## config.mk

```make
export PLATFORM = ihp-sg13g2
export DESIGN_NAME = mul_div_unit
export DESIGN_NICKNAME = d
export VERILOG_FILES = /design/src/rtl/mips_pkg.sv /design/src/rtl/mdu_iter_core.sv /design/src/rtl/mul_div_unit.sv
export SDC_FILE = /design/constraint.sdc
export NUM_CORES = 1
export LEC_CHECK = 0
export ABC_AREA = 1
export CAP_MARGIN = 20
export CORE_ASPECT_RATIO = 0.7
export CORE_UTILIZATION = 25
export CTS_BUF_LIST = sg13g2_buf_2
export DETAILED_ROUTE_END_ITERATION = 8
export DONT_BUFFER_PORTS = 1
export PLACE_DENSITY = 0.48
export SYNTH_ARGS = -nofsm -noshare
export SYNTH_HDL_FRONTEND = slang
export SYNTH_SLANG_ARGS = --single-unit
```

## constraint.sdc

```tcl
create_clock -name clk -period 6.1 [get_ports clk]
set_input_delay 0 -clock clk [delete_from_list [all_inputs] [get_ports clk]]
set_output_delay 0 -clock clk [all_outputs]
set_load 0.01 [all_outputs]
```

## src/rtl/mips_pkg.sv

```systemverilog
// mips_pkg: shared encodings for the multiply/divide unit.
//   - Op codes seen on mul_div_unit.op
//   - Sequencer state encoding
//   - ITER: number of RUN iterations, one per operand bit
//   - is_muldiv(): true for the four iterative operations
package mips_pkg;

    localparam logic [2:0] OP_MULT  = 3'd0;
    localparam logic [2:0] OP_MULTU = 3'd1;
    localparam logic [2:0] OP_DIV   = 3'd2;
    localparam logic [2:0] OP_DIVU  = 3'd3;
    localparam logic [2:0] OP_MTHI  = 3'd4;
    localparam logic [2:0] OP_MTLO  = 3'd5;

    localparam int ITER = 32;

    typedef enum logic [1:0] {
        ST_IDLE = 2'd0,
        ST_RUN  = 2'd1,
        ST_FIX  = 2'd2
    } mdu_state_t;

    function automatic logic is_muldiv(input logic [2:0] op);
        return (op == OP_MULT) || (op == OP_MULTU) ||
               (op == OP_DIV)  || (op == OP_DIVU);
    endfunction

    function automatic logic is_signed_op(input logic [2:0] op);
        return (op == OP_MULT) || (op == OP_DIV);
    endfunction

endpackage

```

## src/rtl/mdu_iter_core.sv

```systemverilog
// mdu_iter_core: one-bit-per-cycle datapath shared by multiply and divide.
//   clk, rst_n : clock, synchronous active-low reset
//   load       : initialise acc to {0, init_lo}
//   step       : perform one iteration
//   is_div     : 1 = restoring divide step, 0 = shift-add multiply step
//   init_lo    : multiplier (mul) or dividend (div) magnitude
//   operand    : multiplicand (mul) or divisor (div) magnitude, held stable
//   acc        : 64-bit accumulator; mul -> product, div -> {rem, quot}
module mdu_iter_core
    import mips_pkg::*;
#(
    parameter int WIDTH = 32
) (
    input  logic                 clk,
    input  logic                 rst_n,
    input  logic                 load,
    input  logic                 step,
    input  logic                 is_div,
    input  logic [WIDTH-1:0]     init_lo,
    input  logic [WIDTH-1:0]     operand,
    output logic [2*WIDTH-1:0]   acc
);

    logic [2*WIDTH-1:0] acc_r;
    logic [2*WIDTH-1:0] acc_next_s;
    logic [WIDTH:0]     mul_sum_s;
    logic [WIDTH:0]     div_shift_s;
    logic [WIDTH+1:0]   div_diff_s;

    // Next accumulator value for one multiply or divide iteration
    always_comb begin
        mul_sum_s   = {1'b0, acc_r[2*WIDTH-1:WIDTH]} +
                      (acc_r[0] ? {1'b0, operand} : {(WIDTH+1){1'b0}});
        // 33-bit partial remainder: old remainder shifted with next dividend bit
        div_shift_s = {acc_r[2*WIDTH-1:WIDTH], acc_r[WIDTH-1]};
        div_diff_s  = {1'b0, div_shift_s} - {2'b00, operand};
        acc_next_s  = acc_r;
        if (is_div) begin
            // Non-negative difference: subtract succeeds, quotient bit is 1.
            // Either way the kept remainder is below the divisor, so it fits WIDTH bits.
            if (!div_diff_s[WIDTH+1]) begin
                acc_next_s = {div_diff_s[WIDTH-1:0], acc_r[WIDTH-2:0], 1'b1};
            end else begin
                acc_next_s = {div_shift_s[WIDTH-1:0], acc_r[WIDTH-2:0], 1'b0};
            end
        end else begin
            // Product bits shift in from the top as multiplier bits leave the bottom
            acc_next_s = {mul_sum_s, acc_r[WIDTH-1:1]};
        end
    end

    // Accumulator register
    always_ff @(posedge clk) begin
        if (!rst_n) begin
            acc_r <= {(2*WIDTH){1'b0}};
        end else if (load) begin
            acc_r <= {{WIDTH{1'b0}}, init_lo};
        end else if (step) begin
            acc_r <= acc_next_s;
        end else begin
            acc_r <= acc_r;
        end
    end

    assign acc = acc_r;

endmodule

```

## src/rtl/mul_div_unit.sv

```systemverilog
// mul_div_unit: iterative MULT/MULTU/DIV/DIVU with HI/LO, plus MTHI/MTLO.
//   clk, rst_n : clock, synchronous active-low reset
//   start, op  : request strobe and operation (sampled only when idle)
//   src_a      : rs value (multiplicand / dividend / MTHI-MTLO data)
//   src_b      : rt value (multiplier / divisor)
//   busy       : high while a mul/div is in flight (33 cycles)
//   done       : one-cycle pulse after HI/LO is written
//   hi, lo     : architectural HI/LO registers
module mul_div_unit
    import mips_pkg::*;
#(
    parameter int WIDTH = 32,
    parameter int CNT_W = 5
) (
    input  logic             clk,
    input  logic             rst_n,
    input  logic             start,
    input  logic [2:0]       op,
    input  logic [WIDTH-1:0] src_a,
    input  logic [WIDTH-1:0] src_b,
    output logic             busy,
    output logic             done,
    output logic [WIDTH-1:0] hi,
    output logic [WIDTH-1:0] lo
);

    mdu_state_t         state_r;
    logic [CNT_W-1:0]   cnt_r;
    logic               busy_r;
    logic               done_r;
    logic [WIDTH-1:0]   hi_r;
    logic [WIDTH-1:0]   lo_r;
    logic [WIDTH-1:0]   b_mag_r;
    logic               is_div_r;
    logic               sign_q_r;   // product / quotient negative
    logic               sign_r_r;   // remainder negative
    logic               dbz_r;      // divide by zero

    logic               load_s;
    logic               step_s;
    logic               signed_s;
    logic [WIDTH-1:0]   a_mag_s;
    logic [WIDTH-1:0]   b_mag_s;
    logic [2*WIDTH-1:0] acc_s;
    logic [2*WIDTH-1:0] prod_s;
    logic [WIDTH-1:0]   quot_s;
    logic [WIDTH-1:0]   rem_s;
    logic [WIDTH-1:0]   fix_hi_s;
    logic [WIDTH-1:0]   fix_lo_s;

    // Operand magnitudes and datapath control strobes
    always_comb begin
        signed_s = is_signed_op(op);
        if (signed_s && src_a[WIDTH-1]) begin
            a_mag_s = {WIDTH{1'b0}} - src_a;
        end else begin
            a_mag_s = src_a;
        end
        if (signed_s && src_b[WIDTH-1]) begin
            b_mag_s = {WIDTH{1'b0}} - src_b;
        end else begin
            b_mag_s = src_b;
        end
        load_s = (state_r == ST_IDLE) && start && is_muldiv(op);
        step_s = (state_r == ST_RUN);
    end

    mdu_iter_core #(
        .WIDTH   (WIDTH)
    ) u_core (
        .clk     (clk),
        .rst_n   (rst_n),
        .load    (load_s),
        .step    (step_s),
        .is_div  (is_div_r),
        .init_lo (a_mag_s),
        .operand (b_mag_r),
        .acc     (acc_s)
    );

    // Sign correction of the raw magnitudes for the FIX cycle
    always_comb begin
        prod_s = sign_q_r ? ({(2*WIDTH){1'b0}} - acc_s) : acc_s;
        quot_s = sign_q_r ? ({WIDTH{1'b0}} - acc_s[WIDTH-1:0]) : acc_s[WIDTH-1:0];
        // For a zero divisor the remainder magnitude is |src_a|; restoring the
        // dividend's sign reproduces src_a exactly, including 0x80000000.
        rem_s  = sign_r_r ? ({WIDTH{1'b0}} - acc_s[2*WIDTH-1:WIDTH]) : acc_s[2*WIDTH-1:WIDTH];
        if (is_div_r) begin
            fix_hi_s = rem_s;
            fix_lo_s = dbz_r ? {WIDTH{1'b1}} : quot_s;
        end else begin
            fix_hi_s = prod_s[2*WIDTH-1:WIDTH];
            fix_lo_s = prod_s[WIDTH-1:0];
        end
    end

    // Sequencer, operand latch and HI/LO registers
    always_ff @(posedge clk) begin
        if (!rst_n) begin
            state_r  <= ST_IDLE;
            cnt_r    <= {CNT_W{1'b0}};
            busy_r   <= 1'b0;
            done_r   <= 1'b0;
            hi_r     <= {WIDTH{1'b0}};
            lo_r     <= {WIDTH{1'b0}};
            b_mag_r  <= {WIDTH{1'b0}};
            is_div_r <= 1'b0;
            sign_q_r <= 1'b0;
            sign_r_r <= 1'b0;
            dbz_r    <= 1'b0;
        end else begin
            done_r <= 1'b0;
            case (state_r)
                ST_IDLE: begin
                    if (start) begin
                        case (op)
                            OP_MULT, OP_MULTU, OP_DIV, OP_DIVU: begin
                                b_mag_r  <= b_mag_s;
                                is_div_r <= (op == OP_DIV) || (op == OP_DIVU);
                                sign_q_r <= signed_s && (src_a[WIDTH-1] ^ src_b[WIDTH-1]);
                                sign_r_r <= signed_s && src_a[WIDTH-1];
                                dbz_r    <= (src_b == {WIDTH{1'b0}});
                                cnt_r    <= {CNT_W{1'b0}};
                                busy_r   <= 1'b1;
                                state_r  <= ST_RUN;
                            end
                            OP_MTHI: hi_r <= src_a;
                            OP_MTLO: lo_r <= src_a;
                            default: state_r <= ST_IDLE;
                        endcase
                    end
                end
                ST_RUN: begin
                    cnt_r <= cnt_r + {{(CNT_W-1){1'b0}}, 1'b1};
                    if (cnt_r == CNT_W'(ITER - 1)) begin
                        state_r <= ST_FIX;
                    end
                end
                ST_FIX: begin
                    hi_r    <= fix_hi_s;
                    lo_r    <= fix_lo_s;
                    busy_r  <= 1'b0;
                    done_r  <= 1'b1;
                    cnt_r   <= {CNT_W{1'b0}};
                    state_r <= ST_IDLE;
                end
                default: begin
                    busy_r  <= 1'b0;
                    cnt_r   <= {CNT_W{1'b0}};
                    state_r <= ST_IDLE;
                end
            endcase
        end
    end

    assign busy = busy_r;
    assign done = done_r;
    assign hi   = hi_r;
    assign lo   = lo_r;

endmodule

```

======== Yosys cells after proc, flatten, opt, wreduce, memory -nomap -nowiden ========
Index checks and enable logic that the tools add are counted.
word-level totals
  memories ................................ 0
  ROM bits ................................ 0
  flip-flop bits (word level) ............. 173
  memory bits (writable) .................. 0
  bits in latches ......................... 0
  word-level logic and storage cells ...... 92
  bits of input ports ..................... 70
cells by class
  divide/modulo/power cells ............... 0
  reduce and logical (&&, ||, !) cells .... 24
  shift-type cells ........................ 0
  add/subtract/negate cells ............... 8
  bitwise logic cells ..................... 3
  order comparisons ....................... 0
  eq/ne operators ......................... 14
  $mul .................................... 0
  muxes and demuxes ....................... 30
operator list
  operator                                                             number
  32-bit 2-to-1 mux                                                    14
  64-bit 2-to-1 mux                                                    3
  32-bit case mux with 2 select lines                                  2
  1-bit by 32-bit subtractor with 32-bit output, first input constant  4
  1-bit by 64-bit subtractor with 64-bit output, first input constant  1
  33-bit by 32-bit subtractor with 34-bit output                       1
  32-bit by 32-bit adder with 33-bit output                            1
  32-bit zero test                                                     1
  3-bit AND reduction                                                  5
  5-bit 2-to-1 mux                                                     2
  5-bit case mux with 2 select lines                                   1
  2-bit by 1-bit != test with 1-bit output, second input constant      4
  2-bit case mux with 2 select lines                                   2
  3-bit by 2-bit == test with 1-bit output, second input constant      2
  3-bit == test, second input constant                                 2
  5-bit by 1-bit adder with 5-bit output, second input constant        1
  5-bit == test, second input constant                                 1
  1-bit logical AND                                                    5
  1-bit logical OR                                                     5
  2-bit 2-to-1 mux                                                     2
  2-bit != test, second input constant                                 2
  2-bit nonzero test                                                   2
  2-bit OR reduction                                                   2
  4-bit OR reduction                                                   1
  other kinds (10)                                                     13

======== Depth between registers and ports, before layout ========
Gate-level depths: netlist of the first run.
  depth after elaboration ................. 6
  mapped depth ............................ 44
  gate-level depth less buffers ........... 44

======== Modules after synthesis ========
Synthesis of the first run repeated with hierarchy kept, for this count alone.
unflattened totals
  cells, all modules ...................... 2153
  area, all modules ....................... 26134.0 um2
by module, submodules not included
  module         area an instance (um2)  cells an instance  sequential area each (um2)  times used
  mul_div_unit   14131.4                 1091               5339.8                      1
  mdu_iter_core  12002.6                 1062               3135.3                      1

======== Worst setup path before layout of the first run ========
OpenSTA, ideal clock, no wires.
  path type ............................... register to register
  start point ............................. register u_core.acc_r[1] (netlist: u_core.acc[1])
  end point ............................... register hi_r[30] (netlist: hi[30])
  data required time ...................... 5.978 ns
  path buffers ............................ 2
  setup slack ............................. 2.838 ns
  arrival time ............................ 3.140 ns
  stages on the path, launching flop included .. 39
  cells stage by stage .................... dfrbpq_1 buf_8 inv_8 nand4_1 nor2_2 nand2_2 nor2_2 nand3_1 nor2_2 nand2_2 nor2_2 nand2_2 nor3_2 nand2_2 nor2_2 nand2_2 nor3_2 nand2_2 [3 not listed] nand2b_2 nor2_2 nand2b_2 nor2_2 nand2_2 nor2_2 nand2_2 o21ai_1 nand2_2 a21o_1 buf_4 nor2_2 inv_4 nor2_2 nand3_1 nand3_1 nand3b_1 a21oi_2
between the ends
  longest elaborated chain between the ends .. 4
RTL lines
  element                                        line                 source
  start, declared                                mdu_iter_core.sv:24  logic [2*WIDTH-1:0] acc_r;
  start signal, assigned                         mdu_iter_core.sv:55  acc_r <= {(2*WIDTH){1'b0}};
  start signal, assigned                         mdu_iter_core.sv:57  acc_r <= {{WIDTH{1'b0}}, init_lo};
  start signal, assigned                         mdu_iter_core.sv:59  acc_r <= acc_next_s;
  1-bit by 64-bit subtractor with 64-bit output  mul_div_unit.sv:83   prod_s = sign_q_r ? ({(2*WIDTH){1'b0}} - acc_s) : acc_s;
  64-bit 2-to-1 mux                              mul_div_unit.sv:83
  32-bit 2-to-1 mux                              mul_div_unit.sv:88   if (is_div_r) begin
  32-bit case mux with 2 select lines            mul_div_unit.sv:113  case (state_r)
  end signal, assigned                           mul_div_unit.sv:104  hi_r <= {WIDTH{1'b0}};
  end signal, assigned                           mul_div_unit.sv:127  OP_MTHI: hi_r <= src_a;
  end signal, assigned                           mul_div_unit.sv:140  hi_r <= fix_hi_s;
  end, declared                                  mul_div_unit.sv:31   logic [WIDTH-1:0] hi_r;
Every way passes these cells.
A chain may end at the register's enable or synchronous reset.

======== Final worst setup path of the first run ========
  start point ............................. input src_b[0]
  end point ............................... register b_mag_r[31]
between the ends
  longest elaborated chain between the ends .. 2
RTL lines
  element                                        line                 source
  start, declared                                mul_div_unit.sv:20   input logic [WIDTH-1:0] src_b,
  1-bit by 32-bit subtractor with 32-bit output  mul_div_unit.sv:60   b_mag_s = {WIDTH{1'b0}} - src_b;
  32-bit 2-to-1 mux                              mul_div_unit.sv:59   if (signed_s && src_b[WIDTH-1]) begin
  end signal, assigned                           mul_div_unit.sv:106  b_mag_r <= {WIDTH{1'b0}};
  end signal, assigned                           mul_div_unit.sv:118  b_mag_r <= b_mag_s;
  end, declared                                  mul_div_unit.sv:33   logic [WIDTH-1:0] b_mag_r;
Every way passes these cells.

==> results of run 1 <==
state kept, by name, indices dropped and copies added, names as in the netlist:
name / flops
dbz_r: 1
state_r: 2
busy: 1
lo: 32
cnt_r: 5
u_core.acc: 64
sign_r_r: 1
b_mag_r: 32
sign_q_r: 1
hi: 32
is_div_r: 1
done: 1
cell usage in the layout (no fill, tap or decap), types with 60 or more instances in the layout:
master,instances
a21oi_1,338
buf_1,161
dfrbpq_1,173
dlygate4sd3_1,139
inv_1,219
nand2_1,328
nand3_1,120
nor2_1,186
nor3_1,60
o21ai_1,290
tiehi,173
synthesized netlist by cell type (4+ instances only):
master | instances | share of area
a21o_1 | 26 | 0.013
a21oi_1 | 338 | 0.12
a21oi_2 | 4 | 0.0022
a221oi_1 | 27 | 0.015
a22oi_1 | 15 | 0.0062
and2_1 | 6 | 0.0021
and3_1 | 6 | 0.0029
buf_1 | 154 | 0.042
buf_2 | 13 | 0.0045
buf_4 | 12 | 0.0066
buf_8 | 23 | 0.021
dfrbpq_1 | 173 | 0.32
inv_1 | 206 | 0.043
inv_2 | 14 | 0.0039
nand2_1 | 328 | 0.090
nand2_2 | 16 | 0.0066
nand2b_1 | 40 | 0.014
nand3_1 | 120 | 0.041
nand3b_1 | 11 | 0.0053
nand4_1 | 6 | 0.0025
nor2_1 | 186 | 0.051
nor2_2 | 16 | 0.0066
nor2b_1 | 34 | 0.012
nor3_1 | 60 | 0.021
nor4_1 | 8 | 0.0033
o21ai_1 | 290 | 0.10
xnor2_1 | 55 | 0.030
xor2_1 | 20 | 0.011
where the power goes:
| part | switching (W) | total, W | internal, W |
|---|---|---|---|
| Combinational | 0.000687 | 0.00107 | 0.000378 |
| Sequential | 0.0000934 | 0.00176 | 0.00166 |
| Clock | 0.000329 | 0.000501 | 0.000167 |
| Total | 0.00111 | 0.00332 | 0.00221 |
layer usage:
metal | up-vias | share of wire | wire, µm
Metal1 | 7932 | - | -
Metal2 | 7130 | 0.47 | 37210
Metal3 | 296 | 0.50 | 39250
Metal4 | 14 | 0.026 | 2017
Metal5 | - | 0.0012 | 92
worst reg2reg max path, delay by kind of cell, from the launching register on:
family | cells | stage delay (ps)
flip-flops | 1 | 280
AO/OA/AOI/OAI | 4 | 770
buffers and inverters | 2 | 520
AND/OR/NAND/NOR | 28 | 2930
logic make-up after synthesis:
family,after synthesis
xor+xnor,75
other cells,1
flops,173
compound gates,700
simple gates,845
buf+inv,426
final cells by class:
| cell class | instances | area share |
|---|---|---|
| multi-input cells | 1620 | 0.4944 |
| flip-flops and latches | 173 | 0.2862 |
| repair buffers | 300 | 0.1161 |
| inverters | 224 | 0.04301 |
| tie cells | 173 | 0.04240 |
| clock buffers | 49 | 0.01501 |
| clock inverters | 13 | 0.002389 |
| diodes | 3 | 0.0005514 |
through the flow:
step	util	total power [W]	cells
floorplan	-	0.002511	2392
global placement	0.2569	0.002746	2337
detailed placement	0.2569	0.002747	2337
CTS	0.2829	0.003315	2533
global route	0.2849	0.003514	2555
finish	0.2849	0.003324	2555
path summary, 6_finish.rpt:
kind,startpoint,to,slack (ps),cells after the start
max,src_b[0],b_mag_r[31],1490,40
min,src_b[24],b_mag_r[24],70,3
max reg2reg,u_core.acc[0],hi[10],1490,34
min reg2reg,cnt_r[4],state_r[1],330,2
==> parameters.txt, run 1 <==
Parameter                              Value

Floorplanning
  Floorplan die height    306.6 µm
  Die Footprint    129,700 µm²
  Number of placed I/O pins    136
  Initial Util    0.2535
  Number of well taps    0
  Core outline area    approximately 100,000 µm²
  Width of the chip    roughly 420 µm
  Number of core rows    slightly above 70

Detailed routing
  Via count    ~15,000
  Vias per std cell    ~6
  Number of nets still failing antenna checks after routing    0
  Drt initial violations    670
  First-pass iteration count of the detailed router    5
  Average wire length per cell after detail routing    30.75 µm
  Overall routed net length    ~79,000 µm
  Detailed-route DRC error count    0

Worst setup path
  Endpoint class of the critical path    flip-flop
  Most frequent cell on the critical path    inv_1
  Startpoint types    input pin
  CP top delay family    simple AND/OR/NAND/NOR gates
  Slowest library cell on the worst path    dlygate4sd3_1
  Worst path required time    around 6500 ps
  CP Data Arrival Time    roughly 5000 ps
  Crit path buf inv count    14
  Max incr delay on CP    a little over 400 ps
  Critical path peak fanout    3
  Type of the worst setup path    in -> reg

Cells and area
  Finished Cell Area    between 20,000 and 30,000 µm²
  Footprint of the flip-flops and latches    around 8500 µm²
  Area of the multi-input gates    14,640 µm²
  Layout fillers    between 7,000 and 8,000
  Share of cells above drive strength 1    0.04232
  Synthesis-to-finish area growth    12.39%
  Nets    about 2,600

Power and ir drop
  Pwr dens    between 100 and 150 nW/µm²
  Static Leakage    roughly 4700 nW
  Max IR drop VDD    slightly above 6 mV

Clocking
  # hold bufs at CTS    roughly 130
  Total number of clock tree sinks    roughly 170
  Clock Root Buffer    buf_2
  Post-CTS Setup Repair Bufs    0
  H-tree depth reported by CTS    5
  Number of buffers created by CTS    49
  Number of gates given a new drive strength after cts    0
  CTS clk-pin slew, worst paths    roughly 90 ps
  Clock tree from TritonCTS    done
  Clock latency of the later-clocked register in the worst-skew pair    520 ps
  Clock tree buffer depth    3

Logic synthesis
  Average cell area after synthesis    approximately 12 µm²
  Synthesized netlist cell count    approximately 2,200
  Share of the yosys chip area belonging to registers    0.3217
  Simple-gate share of the synthesized area    0.2623
  Main combinational cell family by area after synthesis    simple AND/OR/NAND/NOR gates
  Predominant post-synthesis flop cell    dfrbpq_1
  Mux contribution to synthesized area    0
  Flop and latch count out of synthesis    roughly 170
  Number of different library cells in the post-synthesis netlist    34
  Post-synthesis share of cell area spent on xor and xnor gates    0.04132
  Number of warnings reported in the yosys synthesis log    1
  Compound-Gate Fraction of Synth Area    0.2520
  Syn Std Cell Area    between 20,000 and 30,000 µm²

STA
  Post-route clock skew    36.52 ps
  Setup-violating endpoint count in the final report    0
  Setup TNS    0 ps
  Highest attainable clock frequency    216.8 MHz
  Slack of the critical path    ~1500 ps
  Headroom to the max-slew limit    0.7666
  Worst Max-Slew Pin Slew    around 590 ps
  Worst Hold Margin    roughly 70 ps
  Count of endpoints failing hold in the final timing report    0
  Slew Viols, Final    0
  Min cycle time layout    about 4600 ps
  Pins over their fanout limit    1
  Setup repair after global routing missed its margin    false
  Period Utilization, post-route    0.7563

Outcome
  Run status    finished with violations
  Failing checks    max-fanout violations

Place
  Final HPWL DP    61,390 µm
  Cell area after placement    ~27,000 µm²
  Weighted congestion reported at the end of routability-driven placement    0.4708
  Worst slack after detailed placement    ~1800 ps
  Count of input and output buffers    0

Flow run
  Max-capacitance violation count    0

Global route
  GRT Max-Usage Layer    Metal2
  Largest net degree at the start of global routing    80
  Metal3 demand-to-capacity share in global routing    0.1435
  Number of antenna violations at the first check in global routing    4
  Metal4 Use GR    0.001450
  Metal2 usage in global routing    0.1660
  Wire length of the first global-routing pass    115,800 µm
  Tot GR Track Use    0.07741
  Vias in the first global route    15,740
  Final global-route overflow total    0

Min path
  Type of the tightest min-delay check    in -> reg
Note: power is estimated with default switching activity, not from simulation.
==> inputs of run 2 (changes only) <==
--- a/config.mk
+++ b/config.mk
@@ -12,7 +12,7 @@
 export CTS_BUF_LIST = sg13g2_buf_2
 export DETAILED_ROUTE_END_ITERATION = 8
 export DONT_BUFFER_PORTS = 1
-export PLACE_DENSITY = 0.48
+export PLACE_DENSITY = 0.49
 export SYNTH_ARGS = -nofsm -noshare
 export SYNTH_HDL_FRONTEND = slang
 export SYNTH_SLANG_ARGS = --single-unit
==> constraint.sdc (replaced) <==
create_clock -name clk -period 3.9 [get_ports clk]
set_input_delay 0 -clock clk [delete_from_list [all_inputs] [get_ports clk]]
set_output_delay 0 -clock clk [all_outputs]
set_load 0.01 [all_outputs]
==> run 2 against run 1 <==
Combinational power is 87% higher. Critical path depth is 4 lower. Global-route usage is 0.11 points higher. Routed wire length is 4.5% higher. Clock skew is 0.71 ps lower. Register-to-register slack worse by 1400 ps. Clock power is 55% higher. First-iteration DRC count is 23% higher. Worst hold slack worse by 21 ps. Sequential share of layout area is 1.1 points lower. The run still ends with max-fanout violations unresolved. Critical path type is now reg -> reg. Cell area is 4.4% higher.
==> parameters.txt, run 2 (synthesis gave the netlist of run 1 again) <==
Parameter                              Value

Worst setup path
  Most frequent cell on the critical path    nor2_2
  Type of the worst setup path    reg -> reg
  Critical path peak fanout    4
  Worst path required time    between 4000 and 5000 ps
  Startpoint types    flip-flop
  Max incr delay on CP    roughly 230 ps
  Slowest library cell on the worst path    dfrbpq_2
  Endpoint class of the critical path    flip-flop
  CP Data Arrival Time    ~4200 ps

Power and ir drop
  Net Sw Power    ~0.0019 W
  Clock share of power    0.140
  Combinational group share of total power    0.361
  Pwr dens    ~180 nW/µm²
  Static Leakage    4633 nW
  Switching Share    0.3369
  Max IR drop VDD    between 4 and 5 mV
  Internal power    about 0.0037 W
  Sequential Power Share    0.499

Cells and area
  Share of cells above drive strength 1    0.06380
  Flip-flop count of the largest register, all copies and words added    64
  Most common cell after layout, fill and taps aside    a21oi_1
  Leading cell types in the layout, fill and taps excluded    a21oi_1, nand2_1, o21ai_1, buf_1, inv_1
  Nets    approximately 2,800
  Synthesis-to-finish area growth    17.30%

Detailed routing
  First-pass iteration count of the detailed router    4
  Overall routed net length    82,080 µm
  Drt initial violations    ~830
  Detailed-route DRC error count    0
  Vias per std cell    ~6
  Average wire length per cell after detail routing    ~30 µm
  Number of nets still failing antenna checks after routing    0
  Metal3 wirelength from detailed routing    39,880 µm
  Via count    16,130
  Metal4 wire length    between 2000 and 2500 µm
  DRT Metal2 WL    slightly below 40,000 µm

STA
  Highest attainable clock frequency    about 270 MHz
  Pins over their fanout limit    1
  Post-route clock skew    35.81 ps
  Min cycle time layout    between 3000 and 4000 ps
  Headroom to the max-slew limit    0.8049
  Setup TNS    0 ps
  Worst Max-Slew Pin Slew    489.1 ps
  Slew Viols, Final    0
  Count of endpoints failing hold in the final timing report    0
  Setup-violating endpoint count in the final report    0
  Setup repair after global routing missed its margin    true
  Slack of the critical path    approximately 130 ps
  Period Utilization, post-route    0.9655

Place
  Weighted congestion reported at the end of routability-driven placement    between 0.4 and 0.5
  Count of input and output buffers    0
  Worst slack after detailed placement    approximately 110 ps
  Final HPWL DP    63,330 µm

Clocking
  Total number of clock tree sinks    approximately 170
  Clock tree buffer depth    3
  CTS clk-pin slew, worst paths    about 100 ps
  Clock latency of the later-clocked register in the worst-skew pair    roughly 520 ps
  Number of buffers created by CTS    49
  H-tree depth reported by CTS    5
  Clock Root Buffer    buf_2
  Clock tree from TritonCTS    done

Flow run
  Max-capacitance violation count    0

Outcome
  Failing checks    max-fanout violations
  Run status    finished with violations

Floorplanning
  Number of placed I/O pins    around 140
  Die Footprint    roughly 130,000 µm²
  Number of core rows    between 70 and 80
  Core outline area    just over 100,000 µm²
  Number of well taps    0
  Initial Util    0.2535
  Width of the chip    between 400 and 500 µm
  Floorplan die height    between 300 and 400 µm

Global route
  Tot GR Track Use    0.07849
  Wire length of the first global-routing pass    around 120,000 µm
  Largest net degree at the start of global routing    82
  Vias in the first global route    15,940
  Number of antenna violations at the first check in global routing    3
  Final global-route overflow total    0

Min path
  Type of the tightest min-delay check    in -> reg
==> run 2: changes by cell type in the layout (fill, tap and decap cells not counted), moves of 6 or more <==
cell / before / now
nor2_1: 186 / 179
a21oi_1: 338 / 332
nor2_2: 16 / 23
dfrbpq_1: 173 / 163
dfrbpq_2: 0 / 10
buf_2: 49 / 62
nand2_2: 16 / 25
buf_1: 161 / 286
a21oi_2: 4 / 10
nand2_1: 328 / 319
==> run 2: worst max-delay path, delay by kind of cell (launching register included) <==
| family | cells | cell delay [ps] |
|---|---|---|
| simple gates | 31 | 2900 |
| buf+inv | 2 | 70 |
| compound gates | 3 | 420 |
| flops | 1 | 230 |
==> run 2: power groups by stage <==
stage	sequential, W	clock, W	combinational (W)
after floorplan	0.00270	0	0.00122
after global placement	0.00281	0	0.00156
after detailed placement	0.00281	0	0.00158
after CTS	0.00276	0.000786	0.00173
after global routing	0.00278	0.000864	0.00221
final	0.00276	0.000776	0.00200
==> run 2: final cells by class <==
type | count | area, µm²
antenna | 1 | 5.443
clock buffer | 49 | 444.5
sequential | 173 | 8493
inverter | 224 | 1286
multi-input combinational | 1620 | 14770
fill | 7341 | 73050
timing repair buffer | 444 | 4580
tie | 173 | 1256
clock inverter | 13 | 70.76
==> run 2: path summary, 6_finish.rpt <==
path / to / startpoint / cells past startpoint / slack [ps]
max: hi[30] / u_core.acc[2] / 36 / 130
min: hi[0] / src_a[0] / 5 / 50
max reg2reg: hi[30] / u_core.acc[2] / 36 / 130
min reg2reg: state_r[1] / cnt_r[4] / 2 / 310
==> run 2: timing repair <==
item	4_1_cts	5_1_grt
setup endpoints to repair	0	58
setup buffers	0	106
resized for setup	0	57
hold buffers	132	6
endpoints found under the hold margin	140	8
==> run 2: metrics by stage <==
stage	std cells	hold WS (ps)	total power, W	utilization	instance area, µm²
floorplan	2392	99.39	0.003927	-	27600
global placement	2380	111.9	0.004375	0.2604	27070
detailed placement	2380	115.9	0.004388	0.2604	27070
CTS	2574	16.55	0.005268	0.2861	29750
global route	2697	4.257	0.005849	0.2973	30910
finish	2697	48.02	0.005534	0.2973	30910
==> run 2: layer usage <==
metal   track usage  up-vias  share of wire
Metal1            -     8227              -
Metal2       0.1719     7460           0.48
Metal3       0.1435      431           0.49
Metal4    0.0002900       16          0.029
Metal5            0        -         0.0015
==> inputs of run 3 (changes only) <==
--- a/config.mk
+++ b/config.mk
@@ -7,12 +7,14 @@
 export LEC_CHECK = 0
 export ABC_AREA = 1
 export CAP_MARGIN = 20
+export CELL_PAD_IN_SITES_DETAIL_PLACEMENT = 2
+export CELL_PAD_IN_SITES_GLOBAL_PLACEMENT = 2
 export CORE_ASPECT_RATIO = 0.7
 export CORE_UTILIZATION = 25
 export CTS_BUF_LIST = sg13g2_buf_2
 export DETAILED_ROUTE_END_ITERATION = 8
 export DONT_BUFFER_PORTS = 1
-export PLACE_DENSITY = 0.49
+export PLACE_DENSITY = 0.68
 export SYNTH_ARGS = -nofsm -noshare
 export SYNTH_HDL_FRONTEND = slang
 export SYNTH_SLANG_ARGS = --single-unit
==> run 3 against run 2 <==
The run still ends with max-fanout violations unresolved. Clock-buffer cell count did not move. Clock power rose by 3.9%. Die area did not move. Sequential power barely moved. Critical path type unchanged.
==> parameters.txt, run 3 (synthesis gave the netlist of run 1 again) <==
Parameter                              Value

Flow run
  Max-capacitance violation count    0

Power and ir drop
  Static Leakage    4590 nW
  Pwr dens    178.8 nW/µm²
  Max IR drop VDD    5.376 mV

Clocking
  H-tree depth reported by CTS    5
  Clock latency of the later-clocked register in the worst-skew pair    ~520 ps
  Total number of clock tree sinks    between 150 and 200
  Clock tree buffer depth    3
  Number of buffers created by CTS    just under 50
  Clock tree from TritonCTS    done
  Clock Root Buffer    buf_2
  CTS clk-pin slew, worst paths    ~90 ps

Floorplanning
  Number of placed I/O pins    136
  Initial Util    0.2535
  Floorplan die height    roughly 310 µm
  Width of the chip    ~420 µm
  Number of core rows    71
  Core outline area    between 100,000 and 150,000 µm²
  Die Footprint    129,700 µm²
  Number of well taps    0

Worst setup path
  Slowest library cell on the worst path    dfrbpq_2
  CP Data Arrival Time    4250 ps
  Critical path peak fanout    3
  CP top delay family    simple AND/OR/NAND/NOR gates
  Startpoint types    flip-flop
  Max incr delay on CP    between 200 and 250 ps
  Endpoint class of the critical path    flip-flop
  Crit path buf inv count    9
  Type of the worst setup path    reg -> reg
  Most frequent cell on the critical path    nand2_2
  Worst path required time    4300 ps

Outcome
  Run status    finished with violations
  Failing checks    max-fanout violations

STA
  Post-route clock skew    approximately 31 ps
  Count of endpoints failing hold in the final timing report    0
  Highest attainable clock frequency    259.5 MHz
  Setup repair after global routing missed its margin    true
  Min cycle time layout    slightly below 4000 ps
  Slew Viols, Final    0
  Setup-violating endpoint count in the final report    0
  Headroom to the max-slew limit    0.6722
  Period Utilization, post-route    0.9882
  Setup TNS    0 ps
  Slack of the critical path    46.01 ps
  Pins over their fanout limit    1
  Worst Max-Slew Pin Slew    822.0 ps

Cells and area
  Nets    2,720
  Flip-flop count of the largest register, all copies and words added    64
  Count of antenna diodes in the layout    0
  Final core area utilization    0.2964
  Most common cell after layout, fill and taps aside    a21oi_1
  Leading cell types in the layout, fill and taps excluded    a21oi_1, nand2_1, o21ai_1, buf_1, inv_1
  Synthesis-to-finish area growth    16.95%
  Finished Layout Cells    between 2,000 and 3,000
  Finished Cell Area    between 30,000 and 40,000 µm²
  Share of cells above drive strength 1    0.06877

Global route
  Final global-route overflow total    0
  Vias in the first global route    roughly 17,000
  Tot GR Track Use    0.08857
  Number of antenna violations at the first check in global routing    2
  Largest net degree at the start of global routing    83
  Wire length of the first global-routing pass    approximately 130,000 µm

Detailed routing
  First-pass iteration count of the detailed router    4
  Average wire length per cell after detail routing    around 34 µm
  Via count    between 15,000 and 20,000
  Vias per std cell    6.017
  Number of nets still failing antenna checks after routing    0
  Drt initial violations    around 670
  Detailed-route DRC error count    0
  Overall routed net length    around 92,000 µm

Min path
  Type of the tightest min-delay check    in -> reg

Place
  Cell area after placement    27,010 µm²
  Count of input and output buffers    0
  Final HPWL DP    around 70,000 µm
  Post-placement cell count    around 2,400
  Worst slack after detailed placement    -177.3 ps
  Weighted congestion reported at the end of routability-driven placement    ~0.48
[run 3: changes by cell type in the layout (fill, tap and decap cells not counted), moves of 5 or more]
| cell | previous run | this run |
|---|---|---|
| buf_4 | 3 | 8 |
| buf_2 | 62 | 57 |
| buf_1 | 286 | 242 |
| a21oi_1 | 332 | 325 |
| dlygate4sd3_1 | 135 | 146 |
| a21oi_2 | 10 | 17 |
[run 3: report_power, final]
part           switching, W  internal, W
Sequential         0.000152      0.00260
Clock              0.000540     0.000262
Combinational       0.00123     0.000719
Total               0.00192      0.00359
[run 3: layout make-up]
class | count | area [µm²]
fill | 7747 | 73140
multi-input combinational | 1620 | 14820
sequential | 173 | 8491
timing repair buffer | 409 | 4447
inverter | 224 | 1283
tie | 173 | 1256
clock buffer | 49 | 444.5
clock inverter | 13 | 70.76
[run 3: through the flow]
step                total power [W]  hold slack (ps)
floorplan                  0.003927            99.39
global placement           0.004424            114.7
detailed placement         0.004482            121.7
CTS                        0.005404            10.20
global route               0.005825            13.30
finish                     0.005510            90.85
[run 3: what timing repair did]
action,in CTS,in global routing
hold buffers,136,10
endpoints found under the setup margin,24,58
gates resized for setup,5,69
endpoints found under the hold margin,137,9
setup buffers,1,71
pin swaps,2,34
[run 3: worst paths after layout]
check                              startpoint          end  slack [ps]  depth (start not counted)
worst max-delay path            u_core.acc[1]        hi[2]          50                         39
worst min-delay path                 src_b[4]  b_mag_r[10]          90                          8
worst max register to register  u_core.acc[1]        hi[2]          50                         39
worst min register to register       cnt_r[4]   state_r[1]         290                          2
[run 3: worst reg2reg max path: cells and delay by family (launching register included)]
| kind | cells | stage delay, ps |
|---|---|---|
| AO/OA/AOI/OAI | 4 | 490 |
| buffers and inverters | 9 | 650 |
| flip-flops | 1 | 240 |
| AND/OR/NAND/NOR | 26 | 2390 |
[run 3: per-layer routing]
layer,part of all wire,track usage,wire length [µm]
Metal5,0.00072,0,66
Metal2,0.51,0.2019,46800
Metal3,0.47,0.1558,43350
Metal4,0.015,0,1391
